This design was run with modified .lib files in place of the original ASAP7 PDK's. Gate delays, capacitances and power were changed (see the excerpt below), so these are not the results of the original ASAP7. The PDK's .lef, .gds and wire RC files are unchanged.

--- src/rtl/gcd_result_fifo.sv ---
`default_nettype none
// ============================================================================
//  Module      : gcd_result_fifo
//  Description : Result capture FIFO behind the GCD unit. Absorbs one-cycle
//                result strobes that cannot be stalled and re-presents them
//                on a valid/ready stream. Results arriving while the FIFO is
//                full and not draining are dropped and flagged through a
//                sticky overflow bit.
//  Revision    : 1.0 - initial release
// ============================================================================
module gcd_result_fifo #(
  parameter int DEPTH      = 4,
  parameter int DATA_WIDTH = 16,
  parameter int CW         = $clog2(DEPTH + 1)
) (
  input  logic                  clk,
  input  logic                  reset,
  input  logic                  io_in_valid,
  input  logic [DATA_WIDTH-1:0] io_in_data,
  output logic                  io_out_valid,
  input  logic                  io_out_ready,
  output logic [DATA_WIDTH-1:0] io_out_data,
  output logic [CW-1:0]         io_count,
  output logic                  io_full,
  output logic                  io_overflow,
  input  logic                  io_clear_overflow
);

  // Pointer width; DEPTH is a power of two so pointers wrap naturally.
  localparam int PW = (DEPTH > 1) ? $clog2(DEPTH) : 1;

  // Reset release register: asserts with the external reset, releases on the
  // first clock edge after deassertion, so the FIFO state logic accepts its
  // first push on the second edge after release.
  logic rst_sync_q;
  logic rst_sync_d;

  // FIFO state
  logic [PW-1:0]         wr_ptr_q,   wr_ptr_d;
  logic [PW-1:0]         rd_ptr_q,   rd_ptr_d;
  logic [CW-1:0]         count_q,    count_d;
  logic                  overflow_q, overflow_d;

  // Storage is deliberately left without reset; count qualifies its contents.
  logic [DATA_WIDTH-1:0] mem_q [DEPTH];

  // Handshake decode
  logic w_full;
  logic w_not_empty;
  logic w_pop;
  logic w_push;
  logic w_drop;

  // Reset release value: always heads towards "running".
  always_comb begin
    rst_sync_d = 1'b1;
  end

  // Reset release register, asserted asynchronously by the external reset.
  always_ff @(posedge clk or negedge reset) begin
    if (!reset) begin
      rst_sync_q <= 1'b0;
    end else begin
      rst_sync_q <= rst_sync_d;
    end
  end

  // Status decode purely from registered count; no input reaches an output.
  always_comb begin
    w_full      = (count_q == CW'(DEPTH));
    w_not_empty = (count_q != '0);
  end

  // Push/pop/drop decisions. A pop frees a slot in the same cycle, so a full
  // FIFO that is draining still accepts the incoming result.
  always_comb begin
    w_pop  = rst_sync_q & w_not_empty & io_out_ready;
    w_push = rst_sync_q & io_in_valid & (~w_full | w_pop);
    w_drop = rst_sync_q & io_in_valid & w_full & ~w_pop;
  end

  // Next-state for pointers, occupancy and the sticky overflow flag.
  always_comb begin
    wr_ptr_d   = wr_ptr_q;
    rd_ptr_d   = rd_ptr_q;
    count_d    = count_q + CW'(w_push) - CW'(w_pop);
    overflow_d = overflow_q;

    if (w_push) begin
      wr_ptr_d = wr_ptr_q + PW'(1);
    end
    if (w_pop) begin
      rd_ptr_d = rd_ptr_q + PW'(1);
    end

    // A drop in the same cycle as a clear request keeps the flag set.
    if (w_drop) begin
      overflow_d = 1'b1;
    end else if (io_clear_overflow) begin
      overflow_d = 1'b0;
    end
  end

  // FIFO control registers; cleared immediately when reset asserts.
  always_ff @(posedge clk or negedge rst_sync_q) begin
    if (!rst_sync_q) begin
      wr_ptr_q   <= '0;
      rd_ptr_q   <= '0;
      count_q    <= '0;
      overflow_q <= 1'b0;
    end else begin
      wr_ptr_q   <= wr_ptr_d;
      rd_ptr_q   <= rd_ptr_d;
      count_q    <= count_d;
      overflow_q <= overflow_d;
    end
  end

  // Result storage write; the incoming value is kept verbatim, zero included.
  always_ff @(posedge clk) begin
    if (w_push) begin
      mem_q[wr_ptr_q] <= io_in_data;
    end
  end

  // Output drive from registered state.
  always_comb begin
    io_out_valid = w_not_empty;
    io_out_data  = mem_q[rd_ptr_q];
    io_count     = count_q;
    io_full      = w_full;
    io_overflow  = overflow_q;
  end

endmodule
`default_nettype wire

--- config.mk ---
export PLATFORM = asap7
export DESIGN_NAME = gcd_result_fifo
export DESIGN_NICKNAME = d
export VERILOG_FILES = /design/src/rtl/gcd_result_fifo.sv
export SDC_FILE = /design/constraint.sdc
export NUM_CORES = 1
export LEC_CHECK = 0
export ABC_AREA = 1
export BC_NLDM_LIB_FILES = /design/modified/asap7sc7p5t_AO_RVT_FF_nldm_211120.lib /design/modified/asap7sc7p5t_INVBUF_RVT_FF_nldm_220122.lib /design/modified/asap7sc7p5t_OA_RVT_FF_nldm_211120.lib /design/modified/asap7sc7p5t_SIMPLE_RVT_FF_nldm_211120.lib /design/modified/asap7sc7p5t_SEQ_RVT_FF_nldm_220123.lib
export BUFFER_PORTS_ARGS = -buffer_cell BUFx2_ASAP7_75t_R
export CORE_ASPECT_RATIO = 0.8
export CORE_MARGIN = 1
export CORE_UTILIZATION = 40
export CORNER = BC
export CTS_CLUSTER_SIZE = 40
export DETAILED_ROUTE_END_ITERATION = 16
export PLACE_DENSITY = 0.64
export SYNTH_ARGS = -nofsm -noshare
export SYNTH_HDL_FRONTEND = slang
export SYNTH_SLANG_ARGS = --single-unit
--- constraint.sdc ---
# times in ps, capacitances in fF
create_clock -name clk -period 1170 [get_ports clk]
set_input_delay 175.5 -clock clk [delete_from_list [all_inputs] [get_ports clk]]
set_output_delay 175.5 -clock clk [all_outputs]
set_load 3 [all_outputs]
--- asap7_excerpts/config.mk ---
# Excerpt of asap7/config.mk
# A value set with ?= is a default, which the design's own settings replace.
export DONT_USE_CELLS          = *x1p*_ASAP7* *xp*_ASAP7*
export DONT_USE_CELLS          += SDF* ICG*
export IO_PLACER_H             ?= M4
export IO_PLACER_V             ?= M5
export PLACE_DENSITY ?= 0.60
export MIN_ROUTING_LAYER       ?= M2
export MIN_CLK_ROUTING_LAYER   ?= M4
export MAX_ROUTING_LAYER       ?= M7
--- asap7_excerpts/tech.lef ---
# Excerpt of asap7/lef/asap7_tech_1x_201209.lef
LAYER M1
  TYPE ROUTING ;
  DIRECTION VERTICAL ;
  PITCH 0.036 ;
  WIDTH 0.018 ;
END M1
LAYER M2
  TYPE ROUTING ;
  DIRECTION HORIZONTAL ;
  WIDTH 0.018 ;
  PITCH 0.045 0.036 ;
END M2
LAYER M3
  TYPE ROUTING ;
  DIRECTION VERTICAL ;
  PITCH 0.036 ;
  WIDTH 0.018 ;
END M3
LAYER M4
  TYPE ROUTING ;
  DIRECTION HORIZONTAL ;
  PITCH 0.048 ;
  WIDTH 0.024 ;
END M4
LAYER M5
  TYPE ROUTING ;
  DIRECTION VERTICAL ;
  PITCH 0.048 ;
  WIDTH 0.024 ;
END M5
LAYER M6
  TYPE ROUTING ;
  DIRECTION HORIZONTAL ;
  PITCH 0.064 ;
  WIDTH 0.032 ;
END M6
LAYER M7
  TYPE ROUTING ;
  DIRECTION VERTICAL ;
  PITCH 0.064 ;
  WIDTH 0.032 ;
  TYPE ROUTING ;
  DIRECTION VERTICAL ;
END M7
# Excerpt of asap7/lef/asap7sc7p5t_28_R_1x_220121a.lef
SITE asap7sc7p5t
  CLASS CORE ;
  SIZE 0.054 BY 0.270 ;
END asap7sc7p5t
--- asap7_excerpts/setRC.tcl ---
# Excerpt of asap7/setRC.tcl
# Resistance in kohm and capacitance in fF, per um of wire. Final timing uses extracted values instead.
set_layer_rc -layer M2 -resistance 4.62311E-02 -capacitance 1.84542E-01
set_layer_rc -layer M3 -resistance 3.63251E-02 -capacitance 1.53955E-01
set_layer_rc -layer M4 -resistance 2.03083E-02 -capacitance 1.89434E-01
set_layer_rc -layer M5 -resistance 1.93005E-02 -capacitance 1.71593E-01
set_layer_rc -layer M6 -resistance 1.18619E-02 -capacitance 1.76146E-01
set_layer_rc -layer M7 -resistance 1.25311E-02 -capacitance 1.47030E-01
set_wire_rc -signal -resistance 3.23151E-02 -capacitance 1.73323E-01
set_wire_rc -clock -resistance 5.13971E-02 -capacitance 1.44549E-01
--- asap7_excerpts/modified/cells.lib ---
/* Modified .lib (not the original ASAP7 values) */
/* Excerpt of the modified library that the flow read. It holds, for a selection of cell families,
   the type with the most total area after synthesis of the first run. Some cells of the worst setup
   path after synthesis of the first run are included. Delay tables are given for some arcs of that
   path, cut to the rows and columns near its slews and loads. Where several tables fit an arc's
   edges, the slowest sets its delay; tables that set no delay on this path are left out. Further
   tables are examples, with their first few index points only. Units and nominal conditions, the
   same in each file, are given once. Other cells, attributes and tables are omitted. */
/* /design/modified/asap7sc7p5t_AO_RVT_FF_nldm_211120.lib (modified) */
library (asap7sc7p5t_AO_RVT_FF_nldm_211120) {
  delay_model : table_lookup;
  capacitive_load_unit (1,ff);
  leakage_power_unit : "1pW";
  time_unit : "1ps";
  voltage_unit : "1V";
  input_threshold_pct_fall : 50;
  input_threshold_pct_rise : 50;
  nom_voltage : 0.77;
  output_threshold_pct_fall : 50;
  output_threshold_pct_rise : 50;
  slew_lower_threshold_pct_fall : 10;
  slew_lower_threshold_pct_rise : 10;
  slew_upper_threshold_pct_fall : 90;
  slew_upper_threshold_pct_rise : 90;
  lu_table_template (delay_template_7x7_x1) {
    variable_1 : input_net_transition;
    variable_2 : total_output_net_capacitance;
  }
  power_lut_template (power_template_7x7_x1) {
    variable_1 : input_transition_time;
    variable_2 : total_output_net_capacitance;
  }
  cell (AOI21x1_ASAP7_75t_R) {
    area : 0.11664;
    leakage_power () {
      value : 168.857;
    }
    pin (Y) {
      direction : output;
      function : "(!A1 * !B) + (!A2 * !B)";
      timing () {
        related_pin : "B";
        timing_sense : negative_unate;
        timing_type : combinational;
        when : "(A1 * !A2)";
        cell_rise (delay_template_7x7_x1) {
          index_1 ("10, 20");
          index_2 ("1.44, 2.88, 5.76, 11.52");
          values ( \
            "13.3744, 17.9327, 26.9317, 44.7691", \
            "16.9027, 21.8158, 30.8554, 48.5855" \
          );
        }
      }
      internal_power () {
        related_pin : "B";
        when : "(!A1 * !A2)";
        rise_power (power_template_7x7_x1) {
          index_1 ("5, 10, 20");
          index_2 ("0.36, 0.72");
          values ( \
            "0.315056, 0.319695", \
            "0.309754, 0.312327", \
            "0.313872, 0.314792" \
          );
        }
      }
    }
    pin (A1) {
      direction : input;
      capacitance : 1.05382;
    }
    pin (A2) {
      direction : input;
      capacitance : 0.926304;
    }
    pin (B) {
      direction : input;
      capacitance : 1.05538;
    }
  }
}
/* /design/modified/asap7sc7p5t_INVBUF_RVT_FF_nldm_220122.lib (modified) */
library (asap7sc7p5t_INVBUF_RVT_FF_nldm_211120) {
  lu_table_template (delay_template_7x7_x1) {
    variable_1 : input_net_transition;
    variable_2 : total_output_net_capacitance;
  }
  cell (BUFx2_ASAP7_75t_R) {
    area : 0.0729;
    leakage_power () {
      value : 126.119;
    }
    pin (Y) {
      direction : output;
      function : "A";
      timing () {
        related_pin : "A";
        timing_sense : positive_unate;
        timing_type : combinational;
        cell_rise (delay_template_7x7_x1) {
          index_1 ("5, 10");
          index_2 ("1.44, 2.88, 5.76");
          values ( \
            "13.3463, 15.7516, 20.0168", \
            "14.95, 17.3492, 21.6169" \
          );
        }
      }
    }
    pin (A) {
      direction : input;
      capacitance : 0.530879;
    }
  }
  cell (INVx1_ASAP7_75t_R) {
    area : 0.04374;
    leakage_power () {
      value : 48.9243;
    }
    pin (Y) {
      direction : output;
      function : "!A";
      timing () {
        related_pin : "A";
        timing_sense : negative_unate;
        timing_type : combinational;
        cell_fall (delay_template_7x7_x1) {
          index_1 ("5, 10, 20, 40, 80");
          index_2 ("0.72, 1.44, 2.88, 5.76");
          values ( \
            "6.38324, 8.67515, 13.2319, 22.3029", \
            "8.03818, 10.7939, 15.4628, 24.4455", \
            "10.1203, 13.8179, 19.5281, 28.8989", \
            "12.7174, 17.7027, 25.4242, 37.0599", \
            "15.7843, 22.474, 32.6686, 48.4526" \
          );
        }
      }
    }
    pin (A) {
      direction : input;
      capacitance : 0.738413;
    }
  }
}
/* /design/modified/asap7sc7p5t_OA_RVT_FF_nldm_211120.lib (modified) */
library (asap7sc7p5t_OA_RVT_FF_nldm_211120) {
  lu_table_template (delay_template_7x7_x1) {
    variable_1 : input_net_transition;
    variable_2 : total_output_net_capacitance;
  }
  cell (OA21x2_ASAP7_75t_R) {
    area : 0.10206;
    leakage_power () {
      value : 159.831;
    }
    pin (Y) {
      direction : output;
      function : "(A1 * B) + (A2 * B)";
      timing () {
        related_pin : "A1";
        timing_sense : positive_unate;
        timing_type : combinational;
        cell_rise (delay_template_7x7_x1) {
          index_1 ("5, 10, 20");
          index_2 ("1.44, 2.88, 5.76");
          values ( \
            "26.195, 30.4333, 37.6931", \
            "28.6426, 32.8819, 40.1361", \
            "33.3355, 37.5311, 44.7705" \
          );
        }
      }
    }
    pin (A1) {
      direction : input;
      capacitance : 0.550338;
    }
    pin (A2) {
      direction : input;
      capacitance : 0.577156;
    }
    pin (B) {
      direction : input;
      capacitance : 0.566326;
    }
  }
}
/* /design/modified/asap7sc7p5t_SIMPLE_RVT_FF_nldm_211120.lib (modified) */
library (asap7sc7p5t_SIMPLE_RVT_FF_nldm_250407) {
  lu_table_template (delay_template_7x7) {
    variable_1 : input_net_transition;
    variable_2 : total_output_net_capacitance;
  }
  power_lut_template (power_template_7x7) {
    variable_1 : input_transition_time;
    variable_2 : total_output_net_capacitance;
  }
  cell (FAx1_ASAP7_75t_R) {
    area : 0.20412;
    cell_leakage_power : 216.691;
    leakage_power () {
      value : 216.691;
    }
    pin (CON) {
      direction : output;
      function : "(!A * !B) + (!A * !CI) + (!B * !CI)";
      timing () {
        related_pin : "CI";
        timing_sense : negative_unate;
        timing_type : combinational;
        when : "(!A * B)";
        cell_rise (delay_template_7x7) {
          index_1 ("10, 20, 40");
          index_2 ("0.72, 1.44, 2.88");
          values ( \
            "22.2013, 28.0232, 39.3853", \
            "26.793, 32.5888, 43.9627", \
            "34.326, 41.3737, 53.4241" \
          );
        }
      }
    }
    pin (SN) {
      direction : output;
      function : "(A * B * !CI) + (A * !B * CI) + (!A * B * CI) + (!A * !B * !CI)";
    }
    pin (A) {
      direction : input;
      capacitance : 2.39064;
    }
    pin (B) {
      direction : input;
      capacitance : 2.62312;
    }
    pin (CI) {
      direction : input;
      capacitance : 1.93201;
    }
  }
  cell (NAND2x1_ASAP7_75t_R) {
    area : 0.08748;
    cell_leakage_power : 135.822;
    leakage_power () {
      value : 135.822;
    }
    pin (Y) {
      direction : output;
      function : "(!A) + (!B)";
      timing () {
        related_pin : "A";
        timing_sense : negative_unate;
        timing_type : combinational;
        cell_rise (delay_template_7x7) {
          index_1 ("5, 10");
          index_2 ("0.72, 1.44, 2.88");
          values ( \
            "13.6487, 17.1727, 24.0228", \
            "16.5334, 20.0784, 26.9752" \
          );
        }
      }
    }
    pin (A) {
      direction : input;
      capacitance : 0.917133;
    }
    pin (B) {
      direction : input;
      capacitance : 0.918467;
    }
  }
  cell (NOR2x1_ASAP7_75t_R) {
    area : 0.08748;
    cell_leakage_power : 92.2045;
    leakage_power () {
      value : 92.2045;
    }
    pin (Y) {
      direction : output;
      function : "(!A * !B)";
      timing () {
        related_pin : "B";
        timing_sense : negative_unate;
        timing_type : combinational;
        cell_rise (delay_template_7x7) {
          index_1 ("20, 40");
          index_2 ("2.88, 5.76, 11.52");
          values ( \
            "16.6958, 24.339, 39.4277", \
            "21.3558, 30.6919, 46.0182" \
          );
        }
      }
      internal_power () {
        related_pin : "B";
        rise_power (power_template_7x7) {
          index_1 ("5, 10");
          index_2 ("0.72, 1.44");
          values ( \
            "0.588605, 0.602207", \
            "0.573481, 0.584762" \
          );
        }
      }
    }
    pin (A) {
      direction : input;
      capacitance : 1.3618;
    }
    pin (B) {
      direction : input;
      capacitance : 1.38024;
    }
  }
  cell (OR2x2_ASAP7_75t_R) {
    area : 0.08748;
    cell_leakage_power : 202.918;
    leakage_power () {
      value : 202.918;
    }
    pin (Y) {
      direction : output;
      function : "(A) + (B)";
      timing () {
        related_pin : "B";
        timing_sense : positive_unate;
        timing_type : combinational;
        cell_fall (delay_template_7x7) {
          index_1 ("10, 20");
          index_2 ("2.88, 5.76, 11.52");
          values ( \
            "19.5623, 23.5389, 30.5404", \
            "22.4873, 26.473, 33.4887" \
          );
        }
      }
    }
    pin (A) {
      direction : input;
      capacitance : 0.608566;
    }
    pin (B) {
      direction : input;
      capacitance : 0.606365;
    }
  }
  cell (TIEHIx1_ASAP7_75t_R) {
    area : 0.04374;
    cell_leakage_power : 1.16754;
    leakage_power () {
      value : 1.16754;
    }
    pin (H) {
      direction : output;
      function : "1";
    }
  }
  cell (XOR2x2_ASAP7_75t_R) {
    area : 0.16038;
    cell_leakage_power : 399.032;
    leakage_power () {
      value : 399.032;
    }
    pin (Y) {
      direction : output;
      function : "(A * !B) + (!A * B)";
      timing () {
        related_pin : "B";
        timing_sense : non_unate;
        timing_type : combinational;
        cell_rise (delay_template_7x7) {
          index_1 ("20, 40, 80, 160");
          index_2 ("1.44, 2.88");
          values ( \
            "46.7813, 51.1099", \
            "54.0888, 58.3981", \
            "64.7412, 69.0563", \
            "80.4916, 84.8149" \
          );
        }
      }
    }
    pin (A) {
      direction : input;
      capacitance : 1.23482;
    }
    pin (B) {
      direction : input;
      capacitance : 1.34136;
    }
  }
}
/* /design/modified/asap7sc7p5t_SEQ_RVT_FF_nldm_220123.lib (modified) */
library (asap7sc7p5t_SEQ_RVT_FF_nldm_220123) {
  lu_table_template (delay_template_7x7) {
    variable_1 : input_net_transition;
    variable_2 : total_output_net_capacitance;
  }
  power_lut_template (passive_power_template_7x1) {
    variable_1 : input_transition_time;
  }
  cell (DFFHQNx1_ASAP7_75t_R) {
    area : 0.2916;
    leakage_power () {
      value : 207.963;
    }
    pin (QN) {
      direction : output;
      function : "IQN";
      timing () {
        related_pin : "CLK";
        timing_sense : non_unate;
        timing_type : rising_edge;
        cell_rise (delay_template_7x7) {
          index_1 ("5, 10, 20");
          index_2 ("0.72, 1.44");
          values ( \
            "54.0078, 59.3379", \
            "56.5245, 61.7909", \
            "60.6267, 65.96" \
          );
        }
      }
    }
    pin (CLK) {
      direction : input;
      capacitance : 0.605532;
      internal_power () {
        when : "(!D * !QN)";
        fall_power (passive_power_template_7x1) {
          index_1 ("5, 10");
          values ( \
            "0.656944, 0.651641" \
          );
        }
      }
    }
    pin (D) {
      direction : input;
      capacitance : 0.720766;
    }
    ff (IQN,IQNN) {
      clocked_on : "CLK";
      next_state : "!D";
    }
  }
}
(results with the modified .lib)
Word-level counts from Yosys, hierarchy flattened --
Memories as Yosys holds them, arrays and structs flattened. Cells that the tools add are included. W data, S select, Z words.
Cells by class: bitwise gates (word level) 9, mux-type cells 4, reductions and logical operators 2, equal/unequal tests 1, $add $sub $neg 4
Operator list (number):
- $and A1 B1 Y1 | 6
- $add A2 B1 Y2 const B | 2
- $mux W1 | 4
- $add A3 B1 Y3 | 1
- $eq A3 B3 Y1 const B | 1
- $reduce_bool A3 Y1 | 1
- $sub A3 B1 Y3 | 1
- $not A1 Y1 | 2
- $reduce_bool A2 Y1 | 1
- $or A1 B1 Y1 | 1
Storage, ports and cells: bits in registers 9, RAM bits 64, input bits 21, memories kept 1
Memory list:
- mem_q | depth 4, bits a word 16, read ports 1, clocked after Yosys merged registers in 0, wr ports 1, line 45 | logic [DATA_WIDTH-1:0] mem_q [DEPTH];

Depth between registers and ports, before layout --
Gate-level depths: netlist of the first run.
depth after elaboration 7, depth in mapped cells 11

Worst setup path before layout of the first run --
No wires, ideal clock.
path type input to register, start in io_out_ready, end reg count_q[2], in the netlist io_count[2], library setup time 24.4 ps, stages 11, arrival time 456.2 ps, buffers on the path 0, data required time 1145.6 ps, setup slack 689.4 ps, cells stage by stage INVx1 > OR2x2 > AOI21x1 > INVx1 > NOR2x1 > INVx1 > AOI21x1 > INVx1 > FAx1 > XOR2x2 > XOR2x2
Between the ends: cells in the longest elaborated chain, start to end 5
Ends and longest elaborated chain:
- from (decl) | line 21 | input logic io_out_ready,
- $and A1 B1 Y1 * | line 77 | w_pop = rst_sync_q & w_not_empty & io_out_ready;
- $or A1 B1 Y1 | line 78 | w_push = rst_sync_q & io_in_valid & (~w_full | w_pop);
- $and A1 B1 Y1 | line 78
- $add A3 B1 Y3 | line 86 | count_d = count_q + CW'(w_push) - CW'(w_pop);
- $sub A3 B1 Y3 * | line 86
- named net count_d[2] | line 41 | logic [CW-1:0] count_q, count_d;
- to (signal assigned) | line 114 | count_q <= count_d;
- to (decl) | line 41
Mark *: on every way through the listed nets, which the timed path passes. The rest lies on a longest branch. A chain may end at the register's enable or synchronous reset.

Final worst setup path of the first run --
start reg rd_ptr_q[0], end out io_out_data[13]
Between the ends: cells in the longest elaborated chain, start to end 1
Ends and longest elaborated chain:
- from (decl) | line 40 | logic [PW-1:0] rd_ptr_q, rd_ptr_d;
- from (signal assigned) | line 113 | rd_ptr_q <= rd_ptr_d;
- $mem_v2 Z4 W16
- to (decl) | line 22 | output logic [DATA_WIDTH-1:0] io_out_data,
No other way between the ends.

Use of the excerpt's cells after synthesis of the first run --
Instances and area:
- DFFHQNx1 | number 64, area of all instances 18.662 µm²
- AOI21x1 | number 115, area of all instances 13.414 µm²
- NOR2x1 | number 38, area of all instances 3.324 µm²
- INVx1 | number 61, area of all instances 2.668 µm²
- NAND2x1 | number 20, area of all instances 1.750 µm²
- OA21x2 | number 16, area of all instances 1.633 µm²
- BUFx2 | number 20, area of all instances 1.458 µm²
- XOR2x2 | number 6, area of all instances 0.962 µm²
- FAx1 | number 1, area of all instances 0.204 µm²
- OR2x2 | number 1, area of all instances 0.087 µm²
- TIEHIx1 | number 1, area of all instances 0.044 µm²
- other types (11) | number 60, area of all instances 8.573 µm²
- all cells | number 403, area of all instances 52.780 µm²

Cell delays on the worst setup path before layout of the first run --
No wires, ideal clock.
Start of the path: path type input to register, arrival at the input port 175.5 ps
Arc by arc:
- INVx1 | timing arc A to Y, edge in and out rise to fall, input slew 0.0 ps, load capacitance 1.98 fF, arc delay 8.2 ps, output arrival 183.7 ps
- OR2x2 | timing arc B to Y, edge in and out fall to fall, input slew 14.1 ps, load capacitance 2.95 fF, arc delay 20.9 ps, output arrival 204.6 ps
- AOI21x1 | timing arc B to Y, edge in and out fall to rise, input slew 12.2 ps, load capacitance 4.48 fF, arc delay 23.8 ps, output arrival 228.4 ps
- INVx1 | timing arc A to Y, edge in and out rise to fall, input slew 40.3 ps, load capacitance 2.27 fF, arc delay 22.2 ps, output arrival 250.6 ps
- NOR2x1 | timing arc B to Y, edge in and out fall to rise, input slew 27.4 ps, load capacitance 4.99 fF, arc delay 24.5 ps, output arrival 275.0 ps
- INVx1 | timing arc A to Y, edge in and out rise to fall, input slew 35.9 ps, load capacitance 0.93 fF, arc delay 13.5 ps, output arrival 288.6 ps
- AOI21x1 | timing arc A2 to Y, edge in and out fall to rise, input slew 16.8 ps, load capacitance 2.05 fF, arc delay 16.8 ps, output arrival 305.4 ps
- INVx1 | timing arc A to Y, edge in and out rise to fall, input slew 32.3 ps, load capacitance 1.93 fF, arc delay 18.6 ps, output arrival 323.9 ps
- FAx1 | timing arc CI to CON, edge in and out fall to rise, input slew 22.9 ps, load capacitance 1.34 fF, arc delay 33.0 ps, output arrival 357.0 ps
- XOR2x2 | timing arc B to Y, edge in and out rise to rise, input slew 58.5 ps, load capacitance 1.14 fF, arc delay 58.1 ps, output arrival 415.1 ps
- XOR2x2 | timing arc A to Y, edge in and out rise to rise, input slew 14.8 ps, load capacitance 0.72 fF, arc delay 41.1 ps, output arrival 456.2 ps
At the end point: arrival time 456.2 ps, data required time 1145.6 ps, setup slack 689.4 ps

(results with the modified .lib)
==> results of run 1 <==
[cell usage after synthesis]
library cell  number
NOR3x1             3
AOI211x1           1
DFFASRHQNx1        9
XOR2x2             6
NAND2x1           20
BUFx2             20
INVx1             61
INVx2              1
NAND2x2            3
OA21x2            16
AO21x1            32
AOI21x1          115
INVx3              1
AO32x1             1
TIEHIx1            1
OR2x2              1
NOR2x1            38
NOR2x2             3
DFFHQNx1          64
BUFx3              5
BUFx6f             1
FAx1               1
[worst max-delay path, stage by stage, from the launching register on]
cell,delay [ps]
DFFASRHQNx1,66
INVx1,110
OA21x2,54
AO21x1,22
BUFx2,19
[power breakdown]
part           switching [uW]  internal, uW  leakage, uW
Sequential               30.0           160       0.0142
Combinational             150           123       0.0316
Clock                    37.0          32.8      0.00183
Total                     217           316       0.0477
[sequential cells by signal, indices dropped and copies added (netlist names)]
register     count
io_overflow      1
rst_sync_q       1
wr_ptr_q         2
rd_ptr_q         2
mem_q           64
io_count         3
[cells in the final DEF (no fill, tap or decap), types with 2 or more instances in the layout]
| cell | netlist | layout |
|---|---|---|
| AO21x1 | 32 | 32 |
| AOI21x1 | 115 | 115 |
| BUFx2 | 20 | 42 |
| BUFx3 | 5 | 4 |
| BUFx4 | 0 | 9 |
| BUFx6f | 1 | 2 |
| DFFASRHQNx1 | 9 | 9 |
| DFFHQNx1 | 64 | 64 |
| INVx1 | 61 | 61 |
| INVx3 | 1 | 4 |
| NAND2x1 | 20 | 20 |
| NAND2x2 | 3 | 3 |
| NOR2x1 | 38 | 38 |
| NOR2x2 | 3 | 3 |
| NOR3x1 | 3 | 3 |
| OA21x2 | 16 | 16 |
| TIEHIx1 | 1 | 10 |
| XOR2x2 | 6 | 6 |
[area by class of cell]
cell class / count / area (sq um) / area share [%]
Tie cell: 10 / 0.437 / 0.751
Tap cell: 74 / 2.16 / 3.70
Inverter: 63 / 2.80 / 4.81
Multi-Input combinational cell: 240 / 25.8 / 44.3
Clock inverter: 3 / 0.219 / 0.375
Clock buffer: 13 / 1.41 / 2.43
Sequential cell: 73 / 22.1 / 37.9
Timing Repair Buffer: 45 / 3.32 / 5.71
[stage by stage]
step / setup slack [ps] / utilization (%) / cell area (sq um)
4_1_cts: 667 / 45.6 / 58.2
3_3_place_gp: 667 / 44.3 / 56.6
2_1_floorplan: 689 / - / 53.2
5_1_grt: 653 / 45.6 / 58.2
3_5_place_dp: 661 / 44.3 / 56.6
6_report: 670 / 45.6 / 58.2
[kinds of logic (layout without fill, tap and decap cells)]
| family | Yosys count | in the layout |
|---|---|---|
| simple gates | 68 | 68 |
| compound gates | 165 | 165 |
| flops | 73 | 73 |
| xor+xnor | 6 | 6 |
| fa+ha+maj | 1 | 1 |
| other cells | 1 | 10 |
| buf+inv | 89 | 124 |
[worst max path at each step]
stage                            start                    end  slack [ps]  depth (start not counted)
2_1_floorplan             io_out_ready  io_count[2]$_DFF_PN0_         689                         11
3_3_place_gp              io_out_ready  io_count[2]$_DFF_PN0_         667                         12
3_5_place_dp              io_out_ready  io_count[2]$_DFF_PN0_         661                         12
4_1_cts        rd_ptr_q[0]$_DFFE_PN0P_        io_out_data[13]         667                          4
5_1_grt        rd_ptr_q[0]$_DFFE_PN0P_        io_out_data[13]         653                          4
6_report       rd_ptr_q[0]$_DFFE_PN0P_        io_out_data[13]         670                          4
[per-layer routing]
| layer | vias up | global-route usage, % | part of all wire, % |
|---|---|---|---|
| M3 | 120 | 13.3 | 48 |
| M2 | 1831 | 14.8 | 41 |
| M7 | - | 0 | 0 |
| M4 | 34 | 2.41 | 6.2 |
| M5 | 0 | 2.50 | 4.3 |
| M6 | 0 | 0 | 0 |
| M1 | 1359 | - | - |
==> impl_metrics.csv, run 1 <==
group,metric,value,unit
power,power.leakage,0.0477,uW
setup_path,cp-end-kind,"primary output",
die,num_rows,37,
setup_path,r2r_setup_slack,735,ps
min_path,min_path_cells,1,
detailed_routing,wl_per_cell,1.77,um
timing,fin_skew,2.69,ps
clock_tree,cts_buffers,9,
detailed_routing,first_pass_iters,3,
setup_path,critical_path_arrival,324,ps
setup_path,r2r_cells,11,
layout,instances_no_fill,521,
setup_path,crit_type,"register to primary output",
min_path,hold_class,"register to register",
timing,fin_hold_ws,53.5,ps
power,power.density,9150,nW/um^2
layout,drive_above_1_share,20.6,%
timing,max_freq,2000,MHz
global_route,overflow,0,
clock_tree,worstSkewPairLatency,49,ps
synthesis,synth_compound_area_share,34.4,%
detailed_routing,drc,0,
clock_tree,cts_resized,0,
synthesis,synth_xor_area_share,1.82,%
detailed_routing,wl_m2,382,um
synthesis,yosysWarnings,1,
synthesis,seq_area_frac_synth,41.8,%
layout,fillers,676,
global_route,grt_max_degree,50,
min_path,hold_end,"mem_q[0][3]$_DFFE_PP_",
global_route,groute.usage.overall,6.74,%
synthesis,synth_area_leaders,"DFFHQNx1, AOI21x1, DFFASRHQNx1, NOR2x1, AO21x1",
clock_tree,path_clk_slew,20,ps
global_route,grt_pass1_wl,1580,um
detailed_routing,drt-total-wl,923,um
min_path,hold_start,"mem_q[0][3]$_DFFE_PP_",
die,start_util,41.3,%
run_status,status,"finished, final reports clean",
clock_tree,tritoncts,"built",
die,ios,43,
setup_path,critPathLaunchType,"register",
synthesis,yosysTopAreaCellShare,35.4,%
detailed_routing,first_iter_violations,36,
synthesis,synth_comb_area_leader,"compound AO/OA/AOI/OAI gates",
timing,min_period,500,ps
placement,place_inst,505,
die,die_h,12.3,um
synthesis,ys_ff_latch,73,
global_route,first_global_vias,3325,
placement,place.gp.congestion,0.517,
timing,maxSlewHeadroom,18.8,%
run,drv_cap,0,
die,dieArea,182,sq um
timing,fin_tns_setup,0,ps
detailed_routing,dr_total_vias,3344,
setup_path,crit_required,995,ps
timing,setup_viol,0,
die,core_area,128,sq um
clock_tree,cts_sinks,73,
synthesis,avgSynthCellArea,0.131,sq um
timing,drv_slew,0,
synthesis,synthSimpleGateAreaFrac,12.3,%
setup_path,timing.rr.start,"io_count[0]$_DFF_PN0_",
detailed_routing,vias_per_cell,6.42,
synthesis,synth_cell_type_count,22,
placement,portBuffers,42,
clock_tree,cts_hold_buf,0,
detailed_routing,route.m4.wl,57,um
synthesis,synthAdderAreaFrac,0.387,%
layout,antenna_cells,0,
layout,syn2layout_area_growth,10.4,%
timing,grt_setup_unrepaired,"false",
synthesis,postSynthCellCount,403,
clock_tree,clockBufferDepth,2,
placement,hpwl,617,um
clock_tree,root_buffer,"BUFx4",
synthesis,syn-cell-area,52.8,sq um
power,peakVddDrop,1990,uV
detailed_routing,ant_nets,0,
layout,layout.nets,464,
timing,hold_viol,0,
detailed_routing,wl_m3,442,um
setup_path,cp_max_fo,34,
timing,post-route-period-util,42.7,%
setup_path,reg2reg_to,"io_count[2]$_DFF_PN0_",
clock_tree,cts-htree-levels,3,
clock_tree,postCtsSetupRepairBufs,0,
power,p_total,533,uW
synthesis,yosysTopAreaCell,"DFFHQNx1",
timing,tightest_slew,260,ps
die,die_x,14.8,um
Note: power is estimated with default switching activity, not from simulation.
==> run 2, diff against run 1 <==
--- a/config.mk
+++ b/config.mk
@@ -14,7 +14,7 @@
 export CORNER = BC
 export CTS_CLUSTER_SIZE = 40
 export DETAILED_ROUTE_END_ITERATION = 16
-export PLACE_DENSITY = 0.64
+export PLACE_DENSITY = 0.66
 export SYNTH_ARGS = -nofsm -noshare
 export SYNTH_HDL_FRONTEND = slang
 export SYNTH_SLANG_ARGS = --single-unit
==> constraint.sdc (replaced) <==
# times in ps, capacitances in fF
create_clock -name clk -period 430 [get_ports clk]
set_input_delay 64.5 -clock clk [delete_from_list [all_inputs] [get_ports clk]]
set_output_delay 64.5 -clock clk [all_outputs]
set_load 3 [all_outputs]
(results with the modified .lib)
==> run 2 against run 1 <==
Net effect: combinational power grew to 2.7 times the previous value; cell count grew 1.5%; clock power grew to 2.6 times the previous value; design area grew 1.2%; worst hold slack lost 50 ps.
==> impl_metrics.csv, run 2 (synthesized netlist as in run 1, its figures left out) <==
group,metric,value,unit
run_status,status,"finished, final reports clean",
timing,setup_ws,15.8,ps
timing,hold_viol,0,
timing,max_freq,2410,MHz
clock_tree,cts-htree-levels,3,
timing,setup_viol,0,
min_path,hold_class,"input port to asynchronous set/reset pin",
global_route,overflow,0,
global_route,first_global_vias,3253,
layout,drive_above_1_share,22.0,%
clock_tree,root_buffer,"BUFx4",
setup_path,critical_path_arrival,442,ps
placement,place_ws,8.18,ps
power,power.density,24400,nW/um^2
placement,place.gp.congestion,0.532,
detailed_routing,ant_nets,0,
placement,hpwl,645,um
timing,drv_slew,0,
detailed_routing,wl_m3,433,um
detailed_routing,drc,0,
layout,multiInputGateArea,25.8,sq um
power,power.leakage,0.0488,uW
placement,place_inst,513,
layout,syn2layout_area_growth,11.7,%
die,die_x,14.8,um
power,peakVddDrop,4330,uV
layout,layout.nets,473,
global_route,grt_pass1_wl,1530,um
timing,fin_hold_ws,3.82,ps
layout,top_register,"mem_q",
layout,layout_commonest_cell,"AOI21x1",
die,core_area,128,sq um
clock_tree,cts_buffers,9,
detailed_routing,dr_total_vias,3335,
die,dieArea,182,sq um
setup_path,r2r_setup_slack,16,ps
timing,maxSlewHeadroom,49.5,%
clock_tree,path_clk_slew,18,ps
detailed_routing,first_pass_iters,4,
layout,seq_area,22.1,sq um
global_route,groute.usage.overall,6.53,%
layout,antenna_cells,0,
run,drv_cap,0,
detailed_routing,vias_per_cell,6.30,
setup_path,cp_max_fo,4,
setup_path,r2r_cells,11,
timing,fin_tns_setup,0,ps
placement,portBuffers,42,
timing,min_period,414,ps
layout,largest_reg_flops,64,
clock_tree,clockBufferDepth,2,
setup_path,cp-end-kind,"register",
timing,grt_setup_unrepaired,"false",
timing,post-route-period-util,96.3,%
die,ios,43,
detailed_routing,wl_m2,385,um
detailed_routing,drt-total-wl,921,um
layout,instances_no_fill,529,
global_route,grt_max_degree,50,
clock_tree,tritoncts,"built",
timing,tightest_slew,162,ps
setup_path,crit_type,"register to register",
timing,fin_skew,2.63,ps
detailed_routing,route.m4.wl,66,um
setup_path,reg2reg_to,"io_count[2]$_DFF_PN0_",
layout,layout_common_cells,"AOI21x1, DFFHQNx1, INVx1",
clock_tree,cts_sinks,73,
die,num_rows,37,
setup_path,timing.rr.start,"io_count[0]$_DFF_PN0_",
setup_path,crit_required,458,ps
setup_path,critPathLaunchType,"register",
detailed_routing,first_iter_violations,47,
detailed_routing,wl_per_cell,1.74,um
clock_tree,worstSkewPairLatency,48,ps
die,start_util,41.3,%
die,die_h,12.3,um
layout,fillers,655,
==> run 2: cell types whose count changed in the layout (fill, tap and decap cells not counted), sizes merged <==
| cell | previous run | this run |
|---|---|---|
| BUF | 58 | 68 |
| INV | 66 | 64 |
==> run 2: per-layer routing <==
metal | track usage [%] | up-vias | share of wire (%)
M7 | 0 | - | 0
M6 | 0 | 0 | 0
M5 | 2.08 | 0 | 3.8
M4 | 2.45 | 36 | 7.2
M3 | 12.8 | 127 | 47
M2 | 14.6 | 1796 | 42
M1 | - | 1376 | -
==> run 2: through the flow <==
stage	cell area, sq um	power [uW]	utilization [%]
final	58.9	1440	46.1
after global routing	58.9	1500	46.1
after CTS	58.9	1450	46.1
after detailed placement	57.4	1280	44.9
after global placement	57.4	1270	44.9
after floorplan	53.2	1130	-
==> run 2: worst max path at each step <==
stage	startpoint	to	slack [ps]
after floorplan	io_count[1]$_DFF_PN0_	io_count[2]$_DFF_PN0_	8
after global placement	io_count[0]$_DFF_PN0_	io_count[2]$_DFF_PN0_	16
after detailed placement	io_count[0]$_DFF_PN0_	io_count[2]$_DFF_PN0_	8
after CTS	io_count[0]$_DFF_PN0_	io_count[2]$_DFF_PN0_	3
after global routing	io_count[0]$_DFF_PN0_	io_count[2]$_DFF_PN0_	2
final	io_count[0]$_DFF_PN0_	io_count[2]$_DFF_PN0_	16
==> run 2: critical path, cell delays in order, from the launching register on <==
cell,delay [ps]
DFFASRHQNx1,91
INVx2,27
NOR2x1,16
AOI21x1,26
INVx1,25
NOR2x1,27
INVx1,14
AOI21x1,18
INVx1,20
FAx1,34
XOR2x2,54
XOR2x2,41
==> run 2: timing repair <==
action                                 in CTS  in global routing
gates resized for setup                     0                  1
setup buffers                               0                  0
endpoints found under the hold margin       1                  0
hold buffers                                1                  0
setup endpoints to repair                   0                  1
==> run 2: cell type report <==
class                   instances  area share, %
multi-input cells             240           43.8
clock buffers                  14           2.45
clock inverters                 1         0.0742
flip-flops and latches         73           37.4
well taps                      74           3.66
inverters                      63           4.77
repair buffers                 54           7.05
tie cells                      10          0.742
==> run 2: power breakdown <==
group	internal [uW]	leakage, uW	total [uW]	switching (uW)
Sequential	436	0.0142	515	79.0
Combinational	329	0.0329	743	415
Clock	87.0	0.00163	179	92.3
Total	851	0.0488	1440	586
==> run 3, diff against run 2 <==
--- a/config.mk
+++ b/config.mk
@@ -14,7 +14,6 @@
 export CORNER = BC
 export CTS_CLUSTER_SIZE = 40
 export DETAILED_ROUTE_END_ITERATION = 16
-export PLACE_DENSITY = 0.66
 export SYNTH_ARGS = -nofsm -noshare
 export SYNTH_HDL_FRONTEND = slang
 export SYNTH_SLANG_ARGS = --single-unit
(results with the modified .lib)
==> run 3 against run 2 <==
Net effect: critical path depth unchanged; design area grew 1.6%; sequential cell count did not move.
==> impl_metrics.csv, run 3 (synthesized netlist as in run 1, its figures left out) <==
group,metric,value,unit
run_status,status,"finished, final reports clean",
timing,hold_viol,0,
power,netSwitchingPower,591,uW
timing,drv_slew,0,
timing,fin_tns_setup,0,ps
layout,top_register,"mem_q",
global_route,grt_pass1_wl,1570,um
die,dieArea,182,sq um
clock_tree,cts_buffers,9,
timing,fin_hold_ws,14.1,ps
detailed_routing,drc,0,
layout,largest_reg_flops,64,
setup_path,worst_path_most_repeated_cell,"INVx1",
die,core_area,128,sq um
min_path,hold_class,"input port to asynchronous set/reset pin",
setup_path,cp_max_fo,4,
setup_path,critical_path_arrival,431,ps
timing,setup_ws,30.1,ps
detailed_routing,first_iter_violations,69,
timing,setup_viol,0,
detailed_routing,first_pass_iters,3,
timing,max_freq,2500,MHz
placement,portBuffers,42,
die,num_rows,37,
setup_path,slowest_stage,"DFFASRHQNx1",
power,p_clk_share,16.6,%
power,power_frac_seq,34.2,%
timing,maxSlewHeadroom,64.3,%
global_route,use_m2,15.3,%
clock_tree,cts_resized,0,
layout,syn2layout_area_growth,13.5,%
timing,post-route-period-util,93.0,%
clock_tree,cts_hold_buf,2,
layout,layout.nets,475,
setup_path,crit_required,461,ps
layout,layout_commonest_cell,"AOI21x1",
die,ios,43,
layout,drive_above_1_share,22.5,%
power,p_comb_share,49.2,%
detailed_routing,ant_nets,0,
clock_tree,postCtsSetupRepairBufs,0,
timing,min_period,400,ps
power,power.leakage,0.0501,uW
timing,fin_skew,3.31,ps
die,die_x,14.8,um
global_route,grt_use_m3,13.0,%
layout,utilization,46.8,%
clock_tree,clockBufferDepth,2,
setup_path,critPathLaunchType,"register",
setup_path,cp-end-kind,"register",
setup_path,crit_path_cell_trace,"INVx1 -> NOR2x1 -> AOI21x1 -> INVx1 -> NOR2x1 -> INVx1 -> AOI21x1 -> INVx1 -> FAx1 -> XOR2x2 -> XOR2x2",
detailed_routing,vias_per_cell,6.29,
clock_tree,cts-htree-levels,3,
power,power.density,25100,nW/um^2
power,intPower,910,uW
clock_tree,cts_sinks,73,
detailed_routing,drt-total-wl,921,um
placement,place_ws,31.9,ps
clock_tree,tritoncts,"built",
setup_path,crit_type,"register to register",
placement,hpwl,642,um
die,die_h,12.3,um
global_route,groute.usage.overall,6.81,%
timing,grt_setup_unrepaired,"false",
setup_path,max_stage_delay,79,ps
power,power.share.switching,39.4,%
clock_tree,worstSkewPairLatency,50,ps
detailed_routing,wl_per_cell,1.73,um
power,peakVddDrop,4570,uV
run,drv_cap,0,
clock_tree,path_clk_slew,19,ps
global_route,gr-usage-m4,3.15,%
die,start_util,41.3,%
global_route,grt_max_degree,50,
layout,antenna_cells,0,
placement,place.gp.congestion,0.535,
detailed_routing,dr_total_vias,3345,
timing,tightest_slew,114,ps
layout,layout_common_cells,"AOI21x1, DFFHQNx1, INVx1",
global_route,grt_busiest_layer,"M2",
clock_tree,root_buffer,"BUFx4",
global_route,first_global_vias,3240,
global_route,overflow,0,
[run 3: path summary, 6_finish.rpt]
path	depth (start not counted)	slack, ps	endpoint	startpoint
setup / recovery	11	30	io_count[2]$_DFF_PN0_	io_count[1]$_DFF_PN0_
hold / removal	3	14	rst_sync_q$_DFF_PN0_	reset
setup reg to reg	11	30	io_count[2]$_DFF_PN0_	io_count[1]$_DFF_PN0_
hold reg to reg	1	54	mem_q[0][1]$_DFFE_PP_	mem_q[0][1]$_DFFE_PP_
max in group asynchronous	2	327	rd_ptr_q[1]$_DFFE_PN0P_	rst_sync_q$_DFF_PN0_
min in group clk	3	24	mem_q[0][6]$_DFFE_PP_	io_in_data[6]
[run 3: power groups by stage]
stage	sequential (uW)	combinational (uW)	clock [uW]
2_1_floorplan	514	617	0
3_3_place_gp	523	741	0
3_5_place_dp	524	747	0
4_1_cts	514	749	254
5_1_grt	521	785	261
6_report	513	739	250
[run 3: critical path: cells and delay by family (launching register included)]
kind | cells | cell delay [ps]
AO/OA/AOI/OAI | 2 | 45
flip-flops | 1 | 79
AND/OR/NAND/NOR | 2 | 44
XOR/XNOR | 2 | 98
buffers and inverters | 4 | 81
adder cells (fa/ha/maj) | 1 | 33
[run 3: area by class of cell]
class,count,area [sq um]
Multi-Input combinational cell,240,25.8
Sequential cell,73,22.1
Tie cell,10,0.437
Clock buffer,15,2.22
Timing Repair Buffer,56,4.32
Fill cell,671,68.0
Inverter,63,2.80
Clock inverter,1,0.0729
Tap cell,74,2.16
[run 3: metal layers]
| layer | vias to the layer above | wire length, um |
|---|---|---|
| M7 | - | 0 |
| M6 | 0 | 0 |
| M5 | 0 | 31 |
| M4 | 32 | 66 |
| M3 | 119 | 428 |
| M2 | 1813 | 395 |
| M1 | 1381 | - |
[run 3: stage by stage]
stage,area [sq um],power (uW),instances
finish,59.9,1500,532
global route,59.9,1570,532
CTS,59.9,1520,532
detailed placement,57.5,1270,514
global placement,57.5,1260,514
floorplan,53.2,1130,412
